**config.mk**
```make
export PLATFORM = asap7
export DESIGN_NAME = store_monitor
export DESIGN_NICKNAME = d
export VERILOG_FILES = /design/src/rtl/monitor_pkg.sv /design/src/rtl/store_match.sv /design/src/rtl/store_monitor.sv
export SDC_FILE = /design/constraint.sdc
export NUM_CORES = 1
export LEC_CHECK = 0
export ABC_AREA = 1
export BUFFER_PORTS_ARGS = -buffer_cell BUFx4_ASAP7_75t_R
export CAP_MARGIN = 20
export CORE_UTILIZATION = 61
export CORNER = TC
export CTS_CLUSTER_SIZE = 40
export DETAILED_ROUTE_END_ITERATION = 8
export GPL_ROUTABILITY_DRIVEN = 0
export PLACE_DENSITY = 0.83
export SLEW_MARGIN = 20
export SYNTH_ARGS = -nofsm -noshare
export SYNTH_HDL_FRONTEND = slang
export SYNTH_HIERARCHICAL = 1
export SYNTH_MINIMUM_KEEP_SIZE = 0
export SYNTH_SLANG_ARGS = --single-unit
export TNS_END_PERCENT = 10
```
**constraint.sdc**
```tcl
# times in ps, capacitances in fF
create_clock -name clk -period 600 [get_ports clk]
set_input_delay 0 -clock clk [delete_from_list [all_inputs] [get_ports clk]]
set_output_delay 0 -clock clk [all_outputs]
set_load 1 [all_outputs]
```
**src/rtl/monitor_pkg.sv**
```systemverilog
// monitor_pkg: FSM encoding and counter helper shared by the store monitor files.
package monitor_pkg;
   localparam logic [2:0] ST_IDLE  = 3'd0;
   localparam logic [2:0] ST_RUN   = 3'd1;
   localparam logic [2:0] ST_DRAIN = 3'd2;
   localparam logic [2:0] ST_PASS  = 3'd3;
   localparam logic [2:0] ST_FAIL  = 3'd4;
   typedef enum logic [2:0] {
      IDLE  = ST_IDLE,
      RUN   = ST_RUN,
      DRAIN = ST_DRAIN,
      PASS  = ST_PASS,
      FAIL  = ST_FAIL
   } state_e;
   function automatic logic [31:0] sat_inc(input logic [31:0] v);
      return (&v) ? v : v + 32'd1;
   endfunction
endpackage

```
**src/rtl/store_match.sv**
```systemverilog
// store_match: same-cycle compare of one store against one pass-pattern channel.
module store_match #(
   parameter int WIDTH = 64
) (
   input  logic             store,
   input  logic             en,
   input  logic [WIDTH-1:0] dataadr,
   input  logic [WIDTH-1:0] writedata,
   input  logic [WIDTH-1:0] adr,
   input  logic [WIDTH-1:0] data,
   output logic             hit
);
   assign hit = store && en && dataadr == adr && writedata == data;
endmodule

```
**src/rtl/store_monitor.sv**
```systemverilog
// store_monitor: watches stores for configured pass patterns, reports pass after a drain delay
// or fail on run-cycle timeout.
module store_monitor
   import monitor_pkg::*;
#(
   parameter int WIDTH      = 64,
   parameter int NCHK       = 4,
   parameter int TIMEOUT    = 1580,
   parameter int STOP_DELAY = 10,
   parameter int ORDERED    = 0
) (
   input  logic                                       clk,
   input  logic                                       reset,
   input  logic                                       start,
   input  logic [1:0]                                 memwrite,
   input  logic [WIDTH-1:0]                           dataadr,
   input  logic [WIDTH-1:0]                           writedata,
   input  logic                                       cfg_we,
   input  logic [$clog2(NCHK > 1 ? NCHK : 2)-1:0]     cfg_idx,
   input  logic [WIDTH-1:0]                           cfg_adr,
   input  logic [WIDTH-1:0]                           cfg_data,
   input  logic                                       cfg_en,
   output logic [2:0]                                 state,
   output logic                                       pass,
   output logic                                       fail,
   output logic                                       done,
   output logic [$clog2(NCHK > 1 ? NCHK : 2)-1:0]     pass_id,
   output logic [31:0]                                cycles,
   output logic [31:0]                                stores
);
   localparam int IW = $clog2(NCHK > 1 ? NCHK : 2);
   state_e           st;
   logic [WIDTH-1:0] tab_adr [NCHK];
   logic [WIDTH-1:0] tab_dat [NCHK];
   logic [NCHK-1:0]  en, hit;
   logic [IW-1:0]    ptr, first_en, next_en, hit_low, win_id;
   logic [31:0]      cnt;
   logic             store, cfg_ok, last, any_hit, ptr_hit, win;
   assign store   = |memwrite;
   assign state   = st;
   assign cfg_ok  = st == IDLE && cfg_we && int'(cfg_idx) < NCHK;
   assign ptr_hit = hit[ptr];
   assign win     = ORDERED != 0 ? ptr_hit && last : any_hit;
   assign win_id  = ORDERED != 0 ? ptr : hit_low;
   for (genvar i = 0; i < NCHK; i++) begin : g_ch
      store_match #(.WIDTH(WIDTH)) u_match (
         .store(store), .en(en[i]), .dataadr(dataadr), .writedata(writedata),
         .adr(tab_adr[i]), .data(tab_dat[i]), .hit(hit[i])
      );
   end
   // Descending scans leave the lowest qualifying index in each result.
   always_comb begin
      first_en = '0;
      next_en  = ptr;
      last     = 1'b1;
      hit_low  = '0;
      any_hit  = 1'b0;
      for (int i = NCHK - 1; i >= 0; i--) begin
         if (en[i]) first_en = IW'(i);
         if (en[i] && i > int'(ptr)) begin
            next_en = IW'(i);
            last    = 1'b0;
         end
         if (hit[i]) begin
            hit_low = IW'(i);
            any_hit = 1'b1;
         end
      end
   end
   always_ff @(posedge clk)
      if (!reset && cfg_ok) begin
         tab_adr[cfg_idx] <= cfg_adr;
         tab_dat[cfg_idx] <= cfg_data;
      end
   always_ff @(posedge clk)
      if (reset) begin
         st      <= IDLE;
         pass    <= 1'b0;
         fail    <= 1'b0;
         done    <= 1'b0;
         pass_id <= '0;
         cycles  <= '0;
         stores  <= '0;
         cnt     <= '0;
         ptr     <= '0;
         en      <= '0;
      end else begin
         case (st)
            IDLE: begin
               if (cfg_ok) en[cfg_idx] <= cfg_en;
               if (start) begin
                  st     <= RUN;
                  cycles <= '0;
                  stores <= '0;
                  ptr    <= first_en;
               end
            end
            RUN: begin
               if (store) stores <= sat_inc(stores);
               if (ORDERED != 0 && ptr_hit && !last) ptr <= next_en;
               // A qualifying match beats a timeout landing on the same cycle.
               if (win) begin
                  pass_id <= win_id;
                  if (STOP_DELAY == 0) begin
                     st   <= PASS;
                     pass <= 1'b1;
                     done <= 1'b1;
                  end else begin
                     st  <= DRAIN;
                     cnt <= 32'(STOP_DELAY);
                  end
               end else if (cycles >= 32'(TIMEOUT - 1)) begin
                  st   <= FAIL;
                  fail <= 1'b1;
                  done <= 1'b1;
               end else cycles <= sat_inc(cycles);
            end
            DRAIN: begin
               if (store) stores <= sat_inc(stores);
               cnt <= cnt - 32'd1;
               if (cnt <= 32'd1) begin
                  st   <= PASS;
                  pass <= 1'b1;
                  done <= 1'b1;
               end
            end
            default: ;
         endcase
      end
endmodule

```
Word-level counts from Yosys, hierarchy flattened

Memories as Yosys holds them, arrays and structs flattened.
Index checks and enable logic that the tools add are counted.

Bitwise operators: 1
$add $sub $neg: 3
Equality and inequality tests: 20
$lt $le $gt $ge: 4
Reductions and logical operators: 34
Multiplexer cells: 32

Operators with widths:

| cell                    | number |
|---|---|
| $eq A64 B64 Y1          | 8 |
| $mux W32                | 7 |
| $pmux W32 S2            | 3 |
| $add A32 B1 Y32 const B | 2 |
| $reduce_and A32 Y1      | 2 |
| $ge A32 B11 Y1 const B  | 1 |
| $le A32 B1 Y1 const B   | 1 |
| $sub A32 B1 Y32 const B | 1 |
| $ne A2 B2 Y1 const B    | 8 |
| $logic_and A1 B1 Y1     | 15 |
| $mux W3                 | 4 |
| $reduce_and A4 Y1       | 3 |
| $mux W1                 | 10 |
| $pmux W3 S3             | 1 |
| $mux W2                 | 4 |
| $reduce_and A2 Y1       | 4 |
| $reduce_bool A2 Y1      | 3 |
| $reduce_and A5 Y1       | 1 |
| $bwmux W4               | 1 |
| $reduce_or A2 Y1        | 2 |
| $eq A3 B1 Y1 const B    | 1 |
| $eq A3 B2 Y1 const B    | 1 |
| $logic_not A3 Y1        | 1 |
| $lt A2 B3 Y1 const B    | 1 |
| other kinds (9)         | 9 |

Logic and storage cells: 105
Register bits: 108
Memories: 2
Bits of input ports: 265
Bits in writable memories: 512

Memories:

| memory  | words | bits a word | read ports | clocked after Yosys merged registers in | write ports | RTL line            | RTL |
|---|---|---|---|---|---|---|---|
| tab_adr | 4     | 64          | 4          | 0                                       | 1           | store_monitor.sv:33 | `logic [WIDTH-1:0] tab_adr [NCHK];` |
| tab_dat | 4     | 64          | 4          | 0                                       | 1           | store_monitor.sv:34 | `logic [WIDTH-1:0] tab_dat [NCHK];` |

Logic depth before layout (Yosys ltp)

Gate-level depths: netlist of run 1.

Depth in word-level cells: 10
Gate-level depth with buffers: 18
Depth with buffers taken out: 17

Hierarchy

The synthesis of run 1 kept the hierarchy.

By module, submodules not included:

| module        | area an instance (um2) | times used | sequential area each (um2) | cells each |
|---|---|---|---|---|
| store_monitor | 375.814                | 1          | 180.792                    | 3069 |
| store_match   | 38.360                 | 4          | 0.000                      | 418 |

Least setup slack after synthesis of run 1

OpenSTA, ideal clock, no wires.

Path kind: reg-to-reg
Start point: memory tab_adr[1][45]
End point: register cnt[29]
Period minus slack after synthesis: 429.8 ps
Data required time: 578.5 ps
Library setup time: 21.5 ps
Slack: 170.2 ps
Cell stages (with the launch flop): 18
Arrival time: 408.3 ps
Buffers on the path: 1
Cell sequence: DFFHQNx1 -> INVx1 -> INVx1 -> NAND2x1 -> NAND2x1 -> NOR2x1 -> NAND2x1 -> NOR2x1 -> NAND2x1 -> NOR2x1 -> NAND2x1 -> NOR3x1 -> OR4x1 -> NAND2x1 -> INVx1 -> BUFx2 -> OR3x1 -> AOI21x1

RTL lines:

| what                 | RTL line             | RTL |
|---|---|---|
| start, declared      | store_monitor.sv:33  |  |
| end signal, assigned | store_monitor.sv:110 | `cnt <= 32'(STOP_DELAY);` |
| end signal, assigned | store_monitor.sv:120 | `cnt <= cnt - 32'd1;` |
| end, declared        | store_monitor.sv:37  | `logic [31:0] cnt;` |

==> results of run 1 <==
## metrics by stage
stage               worst slack (ps)  power, mW  hold slack, ps  area, um^2
floorplan                        170       3.30            8.20         529
global placement                89.7       3.57            35.3         564
detailed placement              81.4       3.58            35.6         564
CTS                             81.3       4.68          0.0743         628
global route                    56.1       4.83          0.0435         628
finish                          59.8       4.72            3.77         628
## sequential cells by signal (all words and copies together) (netlist names)
signal	count
tab_adr	256
tab_dat	256
cnt	32
cycles	32
stores	32
en	4
state	3
pass_id	2
done	1
fail	1
pass	1
## layout make-up
class	count	area [um^2]	area share
Tap cell	271	7.90	0.0126
Multi-Input combinational cell	2783	282	0.449
Inverter	1192	53.4	0.0851
Timing Repair Buffer	1043	87.8	0.140
Clock inverter	6	0.467	0.000743
Sequential cell	620	181	0.288
Clock buffer	58	15.4	0.0245
## worst max-delay path by stage
stage                           end                      from
2_1_floorplan  cnt[29]$_SDFFE_PP0P_  tab_adr[1][45]$_DFFE_PP_
3_3_place_gp    cnt[4]$_SDFFE_PP0P_               memwrite[0]
3_5_place_dp    cnt[4]$_SDFFE_PP0P_               memwrite[0]
4_1_cts         cnt[4]$_SDFFE_PP0P_   tab_dat[3][1]$_DFFE_PP_
5_1_grt         cnt[4]$_SDFFE_PP0P_  tab_adr[0][21]$_DFFE_PP_
6_report        cnt[4]$_SDFFE_PP0P_  tab_adr[0][21]$_DFFE_PP_
## per-layer routing
| layer | global-route usage | up-vias | part of all wire |
|---|---|---|---|
| M3 | 0.346 | 3255 | 0.48 |
| M5 | 0.0505 | 4 | 0.047 |
| M1 | - | 16223 | - |
| M2 | 0.377 | 22149 | 0.32 |
| M6 | 0 | 2 | 0 |
| M4 | 0.0553 | 362 | 0.16 |
| M7 | 0.000615 | - | 0.00042 |
## cells by family (layout without fill, tap and decap cells)
group | after synthesis | count (layout) | share of synthesized area
buf+inv | 1338 | 2299 | 0.125
xor+xnor | 139 | 139 | 0.0433
flops | 620 | 620 | 0.342
simple gates | 1622 | 1622 | 0.277
compound gates | 1022 | 1022 | 0.212
## cell usage after synthesis
master,instances
OAI22x1,188
OAI21x1,51
BUFx4f,41
AND4x1,4
AOI21x1,89
OA211x2,11
NOR2x1,912
OR4x1,3
NAND3x1,43
NOR2x2,4
BUFx6f,2
XNOR2x1,28
AOI22x1,84
AO21x1,532
AOI211x1,4
AND2x2,29
BUFx2,78
NAND2x2,2
INVx2,86
XOR2x2,51
INVx1,1106
AO22x1,44
OA22x2,4
OR2x2,2
OR3x1,25
XOR2x1,16
BUFx3,25
XNOR2x2,44
NOR3x1,18
OA21x2,15
AND3x1,45
NAND2x1,535
DFFHQNx1,620
## power by group
group	switching, mW	internal, mW
Combinational	0.946	0.821
Sequential	0.226	1.74
Clock	0.448	0.541
Total	1.62	3.10
## worst max-delay path, stage by stage, from the launching register on
cell      delay, ps
DFFHQNx1         60
INVx1            13
INVx1            22
AOI22x1          23
NAND2x1          21
NOR2x1           15
NAND2x1          19
NOR2x1           23
NAND3x1          26
NOR3x1           28
OR4x1            62
NAND2x1          43
INVx1            77
AOI21x1          38
AO21x1           23
AND2x2           20
## placed cells by master (no fill, tap or decap), drive strengths merged
master,netlist,routed
INV,1192,1198
BUF,146,1101
NOR2,916,916
DFFHQN,620,620
NAND2,537,537
AO21,532,532
OAI22,188,188
AOI21,89,89
AOI22,84,84
XNOR2,72,72
XOR2,67,67
OAI21,51,51
AND3,45,45
AO22,44,44
NAND3,43,43
AND2,29,29
OR3,25,25
NOR3,18,18
OA21,15,15
OA211,11,11
AOI211,4,4
AND4,4,4
OA22,4,4
OR4,3,3
OR2,2,2
==> impl_metrics.json, run 1 <==
{
  "fin_cells": 5973,
  "worstSetupPathType": "flip-flop to flip-flop",
  "fill_cells": 4176,
  "detail_route.wl_per_cell_um": 2.40,
  "cp.required_ps": 678,
  "cts.reportedPaths.clkPinSlew_ps": 20,
  "clockBufferDepth": 3,
  "worstSetupEndpointType": "flip-flop",
  "drv_cap": 0,
  "yosysSeqAreaShare": 0.342,
  "die_h_um": 31.5,
  "status": "complete, no violations",
  "synth_area_per_cell_um2": 0.112,
  "start_util": 0.618,
  "cp_max_fo": 16,
  "clock_sinks": 620,
  "worstSetupStartpointType": "flip-flop",
  "ir_drop_v": 0.00338,
  "r2r_cells": 15,
  "cts_hold_buf": 657,
  "wl_m2_um": 4550,
  "grt_pass1_vias": 38183,
  "holdPathStages": 6,
  "fin_nets": 5941,
  "slew_headroom": 0.213,
  "grt_pass1_wl_um": 21200,
  "rsz0062_at_grt": "no",
  "tightest_slew_ps": 252,
  "r2r-start": "tab_adr[0][21]$_DFFE_PP_",
  "syn-cell-area_um2": 529,
  "final_util": 0.733,
  "setup_tns_ps": 0,
  "ff2ff_setup_slack_ps": 60,
  "post_cts_resized": 0,
  "yosysTopAreaCell": "DFFHQNx1",
  "finClkSkew_ps": 11.3,
  "drt-pass1-iter-count": 4,
  "postSynthCellCount": 4741,
  "final.period_utilization": 0.900,
  "grt_max_degree": 93,
  "r2r_end": "cnt[4]$_SDFFE_PP0P_",
  "coreArea_um2": 857,
  "areaGrowthSynthToFinish_pct": 18.6,
  "max_freq_ghz": 1.85,
  "setup_violations": 0,
  "period_minus_slack_ps": 540,
  "finalMaxSlewViolations": 0,
  "dieArea_um2": 989,
  "drc": 0,
  "avgViaCountPerCell": 7.03,
  "syn-num-nets": 5006,
  "row_count": 108,
  "wl_m4_um": 2270,
  "drt_wl_total_um": 14300,
  "total_leakage_power_nw": 506,
  "ys_top_cells_by_area": "DFFHQNx1 (34%), NOR2x1 (15%), INVx1 (9.1%), NAND2x1 (8.8%), AO21x1 (8.8%)",
  "port-buffer-count": 336,
  "num_io_pins": 337,
  "drive_gt1_frac": 0.238,
  "cts_tree": "done",
  "place_inst": 5251,
  "p_per_area_nw_per_um2": 7520,
  "dpl.hpwl_um": 10800,
  "antenna_cells": 0,
  "cts_setup_buffers": 0,
  "min_to": "tab_dat[2][11]$_DFFE_PP_",
  "synth.distinct_cells": 33,
  "clk-insertion-delay-late_ps": 98,
  "num_vias": 41995,
  "min_path_type": "primary input to flip-flop",
  "cts_root_buf": "BUFx8",
  "synth_top_area_frac": 0.342,
  "drtIter0Drc": 814,
  "hold_start": "cfg_data[11]",
  "ant_nets": 0,
  "cts_made_buffers": 36,
  "ctsHtreeMaxLevel": 2,
  "ys_warn_count": 36,
  "grt_use_total": 0.170,
  "ys_ff_latch": 620,
  "wl_m3_um": 6820,
  "grt-ovfl-total": 0,
  "hold_viol": 0,
  "worstPathArrival_ps": 618,
  "die_w_um": 31.5
}
No activity file was read; power rests on OpenSTA's default activity.
==> run 2, diff against run 1 <==
Settings changed: CTS_CLUSTER_SIZE 40 to unset, REMOVE_ABC_BUFFERS set to 1.
==> run 2 against run 1 <==
Effect of this change:
- fmax grew 1.5%
- clock power fell by 2.3%
- die area unchanged
- core utilization up 0.25 points
- combinational power is essentially flat
- wire length decreased by 7.3%
- final area up 0.33%
- setup slack improved by 8.0 ps
- flip-flop and latch count stayed put
- cell count increased by 0.57%
- critical endpoint is now cycles[2]$_SDFFE_PP0P_
- largest power group unchanged
==> impl_metrics.json, run 2 (synthesis results as in run 1) <==
{
  "clock_sinks": 620,
  "final_cell_mix": "INVx1 (1105), NOR2x1 (912), BUFx2 (713), DFFHQNx1 (620), NAND2x1 (535)",
  "die_h_um": 31.5,
  "dpl_cell_area_um2": 562,
  "grt_max_degree": 88,
  "grt_use_total": 0.157,
  "grt_pass1_vias": 37623,
  "hold_viol": 0,
  "postLayoutCellArea_um2": 630,
  "drv_cap": 0,
  "antenna_cells": 0,
  "clockBufferDepth": 3,
  "num_vias": 41331,
  "cellInternalPower_mw": 3.09,
  "row_count": 108,
  "drc": 0,
  "comb_power_share": 0.374,
  "finClkSkew_ps": 13.2,
  "die_w_um": 31.5,
  "tightest_slew_ps": 218,
  "worstSetupStartpointType": "flip-flop",
  "cts_made_buffers": 37,
  "num_io_pins": 337,
  "drive_gt1_frac": 0.242,
  "start_util": 0.618,
  "swShare": 0.341,
  "cts_tree": "done",
  "areaGrowthSynthToFinish_pct": 19.0,
  "min_path_type": "primary input to flip-flop",
  "top_regs": "tab_adr x256, tab_dat x256",
  "hold_start": "cfg_data[50]",
  "cp.required_ps": 679,
  "p_per_area_nw_per_um2": 7430,
  "total_leakage_power_nw": 507,
  "grt_pass1_wl_um": 20000,
  "drtIter0Drc": 757,
  "regArea_um2": 181,
  "worstPathArrival_ps": 611,
  "worstSetupPathType": "flip-flop to flip-flop",
  "slew_headroom": 0.320,
  "clk-insertion-delay-late_ps": 99,
  "cts_root_buf": "BUFx8",
  "cp_max_fo": 15,
  "final.period_utilization": 0.887,
  "dieArea_um2": 989,
  "critPathLaunch": "tab_adr[3][7]$_DFFE_PP_",
  "r2r-start": "tab_adr[3][7]$_DFFE_PP_",
  "setup_violations": 0,
  "fin_nets": 5974,
  "ant_nets": 0,
  "cts.reportedPaths.clkPinSlew_ps": 16,
  "ir_drop_v": 0.00335,
  "p_clk_frac": 0.206,
  "period_minus_slack_ps": 532,
  "detail_route.wl_per_cell_um": 2.21,
  "power_switching_mw": 1.60,
  "holdWs_ps": 5.17,
  "coreArea_um2": 857,
  "grt-ovfl-total": 0,
  "drt_wl_total_um": 13300,
  "fill_cells": 4127,
  "multiInputGateArea_um2": 282,
  "rsz0062_at_grt": "no",
  "worstSetupEndpointType": "flip-flop",
  "status": "complete, no violations",
  "final_common_cell": "INVx1",
  "avgViaCountPerCell": 6.88,
  "ctsHtreeMaxLevel": 2,
  "dpl.hpwl_um": 9470,
  "port-buffer-count": 336,
  "p_seq_frac": 0.420,
  "finalMaxSlewViolations": 0,
  "max_freq_ghz": 1.88,
  "drt-pass1-iter-count": 7
}
==> run 2: cell types whose count changed in the layout (fill, tap and decap cells not counted), sizes merged <==
cell  before   now
BUF     1101  1137
INV     1198  1196
==> run 2: area by class of cell <==
class / instances / area share
multi-input combinational: 2783 / 0.448
sequential: 620 / 0.287
timing repair buffer: 1075 / 0.143
inverter: 1192 / 0.0848
clock buffer: 62 / 0.0240
tap: 271 / 0.0125
clock inverter: 4 / 0.000579
==> run 2: critical path: stages, from the launching register on <==
cell and delay (ps):
DFFHQNx1 58, INVx1 23, NAND2x1 17, NAND2x1 20
NOR2x1 17, NAND2x1 19, NOR2x1 14, NAND2x1 24
NOR2x1 20, NAND2x1 18, NOR3x1 19, OR4x1 56
NAND2x1 24, BUFx3 43, AND2x2 31, INVx1 52
OAI21x1 32, AOI21x1 13
==> run 2: metal layers <==
metal | wire length (um) | part of all wire | up-vias | global-route usage
M7 | 3 | 0.00023 | - | 0
M6 | 13 | 0.00098 | 4 | 0.000750
M5 | 612 | 0.046 | 16 | 0.0456
M4 | 1700 | 0.13 | 386 | 0.0432
M3 | 6560 | 0.49 | 2808 | 0.330
M2 | 4400 | 0.33 | 21833 | 0.346
M1 | - | - | 16284 | -
==> run 2: per-stage QoR <==
step	utilization	setup TNS, ps	setup WS [ps]	total power, mW	std cells
floorplan	-	-298726	-583	3.33	4595
global placement	0.656	0	95.1	3.54	5233
detailed placement	0.656	0	89.6	3.56	5233
CTS	0.735	0	76.1	4.64	6004
global route	0.735	0	48.1	4.80	6007
finish	0.735	0	67.8	4.68	6007
==> run 2: worst paths after layout <==
kind	end	cells after the start	slack [ps]
worst max-delay path	cycles[2]$_SDFFE_PP0P_	17	68
worst min-delay path	tab_dat[3][50]$_DFFE_PP_	6	5
worst max register to register	cycles[2]$_SDFFE_PP0P_	17	68
worst min register to register	pass$_SDFFE_PP0P_	1	54
==> run 2: what timing repair did <==
| item | CTS | global route |
|---|---|---|
| gates resized for setup | 0 | 0 |
| hold buffers | 705 | 1 |
| setup buffers | 0 | 0 |
| hold endpoints to repair | 553 | 1 |
==> run 2: power by group through the flow <==
| stage | Sequential (mW) | Combinational (mW) | Clock (mW) |
|---|---|---|---|
| 6_report | 1.97 | 1.75 | 0.967 |
| 4_1_cts | 1.96 | 1.71 | 0.963 |
| 2_1_floorplan | 1.97 | 1.35 | 0 |
| 3_3_place_gp | 1.99 | 1.55 | 0 |
| 5_1_grt | 1.98 | 1.82 | 0.997 |
| 3_5_place_dp | 2.00 | 1.56 | 0 |
==> run 3, diff against run 2 <==
Settings changed: ABC_AREA 1 to unset, CORE_UTILIZATION 61 to 60, PLACE_DENSITY 0.83 to 0.82.
==> run 3 against run 2 <==
Effect of this change:
- sequential share of layout area up 3.6 points
- highest routed layer is now M6
- synthesized cell count down 18%
- combinational power up 4%
- critical path type unchanged
- critical path depth down 5
- critical endpoint is now cycles[17]$_SDFFE_PP0P_
- largest power group unchanged
- synthesized area down 13%
- wire length down 6.2%
- first-iteration DRC count up 10%
- flip-flop and latch count unchanged
- setup slack worse by 1.4 ps
- fmax down 0.26%
==> impl_metrics.json, run 3 <==
{
  "status": "complete, no violations",
  "grt_use_total": 0.164,
  "yosysTopAreaCell": "DFFHQNx1",
  "drv_cap": 0,
  "drt-pass1-iter-count": 6,
  "slew_headroom": 0.234,
  "ys_top_cells_by_area": "DFFHQNx1 (39%), INVx1 (9.9%), AO21x1 (8.0%), NOR2x1 (7.9%), XOR2x2 (5.7%)",
  "post_cts_resized": 0,
  "wl_m2_um": 4000,
  "cts_hold_buf": 663,
  "synthFlopType": "DFFHQNx1",
  "die_w_um": 29.8,
  "rsz0062_at_grt": "no",
  "setup_violations": 0,
  "tightest_slew_ps": 245,
  "synth_adder_area_share": 0,
  "drtIter0Drc": 833,
  "worstSetupStartpointType": "flip-flop",
  "avgViaCountPerCell": 7.35,
  "async_reset_ff_frac": 0,
  "wl_m3_um": 6050,
  "die_h_um": 29.8,
  "path_common_cell": "OR4x1",
  "ys_ff_latch": 620,
  "yosys.area_share.simple": 0.181,
  "ff2ff_setup_slack_ps": 66,
  "critPathLaunch": "tab_dat[3][47]$_DFFE_PP_",
  "dpl.hpwl_um": 8910,
  "period_minus_slack_ps": 534,
  "r2r_cells": 12,
  "postLayoutCellArea_um2": 559,
  "crit_family": "simple AND/OR/NAND/NOR gates",
  "drive_gt1_frac": 0.303,
  "cp.required_ps": 677,
  "clockBufferDepth": 3,
  "row_count": 102,
  "postSynthCellCount": 3911,
  "worstPathArrival_ps": 610,
  "critPathMaxStageDelay_ps": 74,
  "ctsHtreeMaxLevel": 2,
  "cp_max_fo": 11,
  "finClkSkew_ps": 11.0,
  "total_power_mw": 4.87,
  "start_util": 0.607,
  "final_cell_mix": "INVx1 (1043), BUFx2 (667), DFFHQNx1 (620), AO21x1 (422), NOR2x1 (416)",
  "synth_compound_area_frac": 0.247,
  "r2r-start": "tab_dat[3][47]$_DFFE_PP_",
  "yosysSeqAreaShare": 0.391,
  "synthTopCellsByCount": "INVx1 (1043), DFFHQNx1 (620), AO21x1 (422), NOR2x1 (416), XOR2x2 (164)",
  "synth.distinct_cells": 37,
  "cts.reportedPaths.clkPinSlew_ps": 18,
  "grt_max_degree": 125,
  "final_common_cell": "INVx1",
  "syn-cell-area_um2": 463,
  "finalMaxSlewViolations": 0,
  "synth_comb_area_leader": "compound AO/OA/AOI/OAI gates",
  "drt_wl_total_um": 12500,
  "areaGrowthSynthToFinish_pct": 20.9,
  "grt-ovfl-total": 0,
  "wl_m4_um": 1810,
  "yosysMostFrequentCell": "INVx1",
  "endpoint": "cycles[17]$_SDFFE_PP0P_",
  "cp.depth": 12,
  "total_leakage_power_nw": 462,
  "worstSetupEndpointType": "flip-flop",
  "top_layer_used": "M6",
  "clock_sinks": 620,
  "multiInputGateArea_um2": 225,
  "drc": 0,
  "crit_chain": "INVx1 -> XOR2x2 -> OR4x1 -> OR4x1 -> OR4x1 -> OR4x1 -> NOR3x1 -> OR4x1 -> AND3x1 -> NOR2x1 -> AO21x1 -> NOR2x1",
  "ys_warn_count": 36,
  "final.period_utilization": 0.889,
  "synth_area_per_cell_um2": 0.118,
  "clk-insertion-delay-late_ps": 97,
  "hold_viol": 0,
  "cts_made_buffers": 35,
  "detail_route.wl_per_cell_um": 2.45,
  "dpl_cell_area_um2": 495,
  "max_freq_ghz": 1.87,
  "fin_nets": 5079,
  "top_regs": "tab_adr x256, tab_dat x256",
  "cts_root_buf": "BUFx8",
  "min_path_type": "primary input to flip-flop",
  "antenna_cells": 0,
  "port-buffer-count": 336,
  "num_vias": 37446,
  "grt_pass1_wl_um": 18500,
  "dieArea_um2": 887,
  "fill_cells": 3637,
  "cp_slowest_cell": "AO21x1",
  "num_io_pins": 337,
  "ant_nets": 0,
  "cts_setup_buffers": 0,
  "regArea_um2": 181,
  "synth_xor_area_frac": 0.0568,
  "cts_tree": "done",
  "crit_buf_inv": 1,
  "worstSetupPathType": "flip-flop to flip-flop",
  "synth_top_area_frac": 0.391,
  "p_per_area_nw_per_um2": 8710,
  "grt_pass1_vias": 33906,
  "ir_drop_v": 0.00389,
  "final_util": 0.733,
  "r2r_end": "cycles[17]$_SDFFE_PP0P_",
  "coreArea_um2": 763
}
[run 3: changes by cell type in the layout (fill, tap and decap cells not counted), moves of 54 or more]
cell     change
AO21x1     -110
AO221x1     +99
AO22x1      +68
AOI21x1     -54
AOI22x1     -84
INVx1       -62
INVx2       -87
NAND2x1    -372
NOR2x1     -496
OA21x2     +135
OAI22x1     -60
OR4x1      +150
XOR2x2     +113
[run 3: power by group]
group / internal (mW) / switching, mW / leakage (nW)
sequential: 1.87 / 0.267 / 141
clock: 0.477 / 0.438 / 21.8
combinational: 0.978 / 0.839 / 299
[run 3: cell type report]
type | count | share of cell area
well taps | 256 | 0.0133
repair buffers | 1021 | 0.155
flip-flops and latches | 620 | 0.323
clock buffers | 51 | 0.0241
inverters | 1043 | 0.0815
clock inverters | 9 | 0.00138
multi-input cells | 2093 | 0.401
[run 3: layer usage]
metal  track usage  up-vias
M1               -    14412
M2           0.353    19627
M3           0.343     2969
M4          0.0562      420
M5          0.0453       18
M6         0.00153        0
M7               0        -
[run 3: logic make-up (layout without fill, tap and decap cells)]
logic type / count (synthesis) / in the layout
buffers and inverters: 1198 / 2124
and+or+nand+nor: 908 / 908
AOI/OAI and AO/OA: 1021 / 1021
xor gates and xnor gates: 164 / 164
DFF: 620 / 620
[run 3: worst min-delay path: cells and delay by family]
kind | cells | cell delay (ps)
buffers and inverters | 5 | 88
and+or+nand+nor | 1 | 22
[run 3: through the flow]
stage                     hold WS (ps)  cells  TNS [ps]  worst slack [ps]
after floorplan                  -5.29   3756   -279985              -551
after global placement            35.3   4366         0              84.2
after detailed placement          35.6   4366         0              76.3
after CTS                        0.461   5089         0              73.1
after global routing             0.724   5093         0              53.9
final                             4.22   5093         0              66.4
[run 3: how the worst min path moves through the flow]
stage | start | to | slack [ps] | depth (start not counted)
floorplan | reset | cnt[0]$_SDFFE_PP0P_ | -5 | 1
finish | reset | cycles[18]$_SDFFE_PP0P_ | 4 | 6
global placement | cfg_adr[0] | tab_adr[3][0]$_DFFE_PP_ | 35 | 2
global route | cfg_adr[6] | tab_adr[2][6]$_DFFE_PP_ | 0.7 | 6
CTS | cfg_idx[0] | en[1]$_SDFFE_PP0P_ | 0.5 | 6
detailed placement | cfg_adr[61] | tab_adr[3][61]$_DFFE_PP_ | 36 | 2
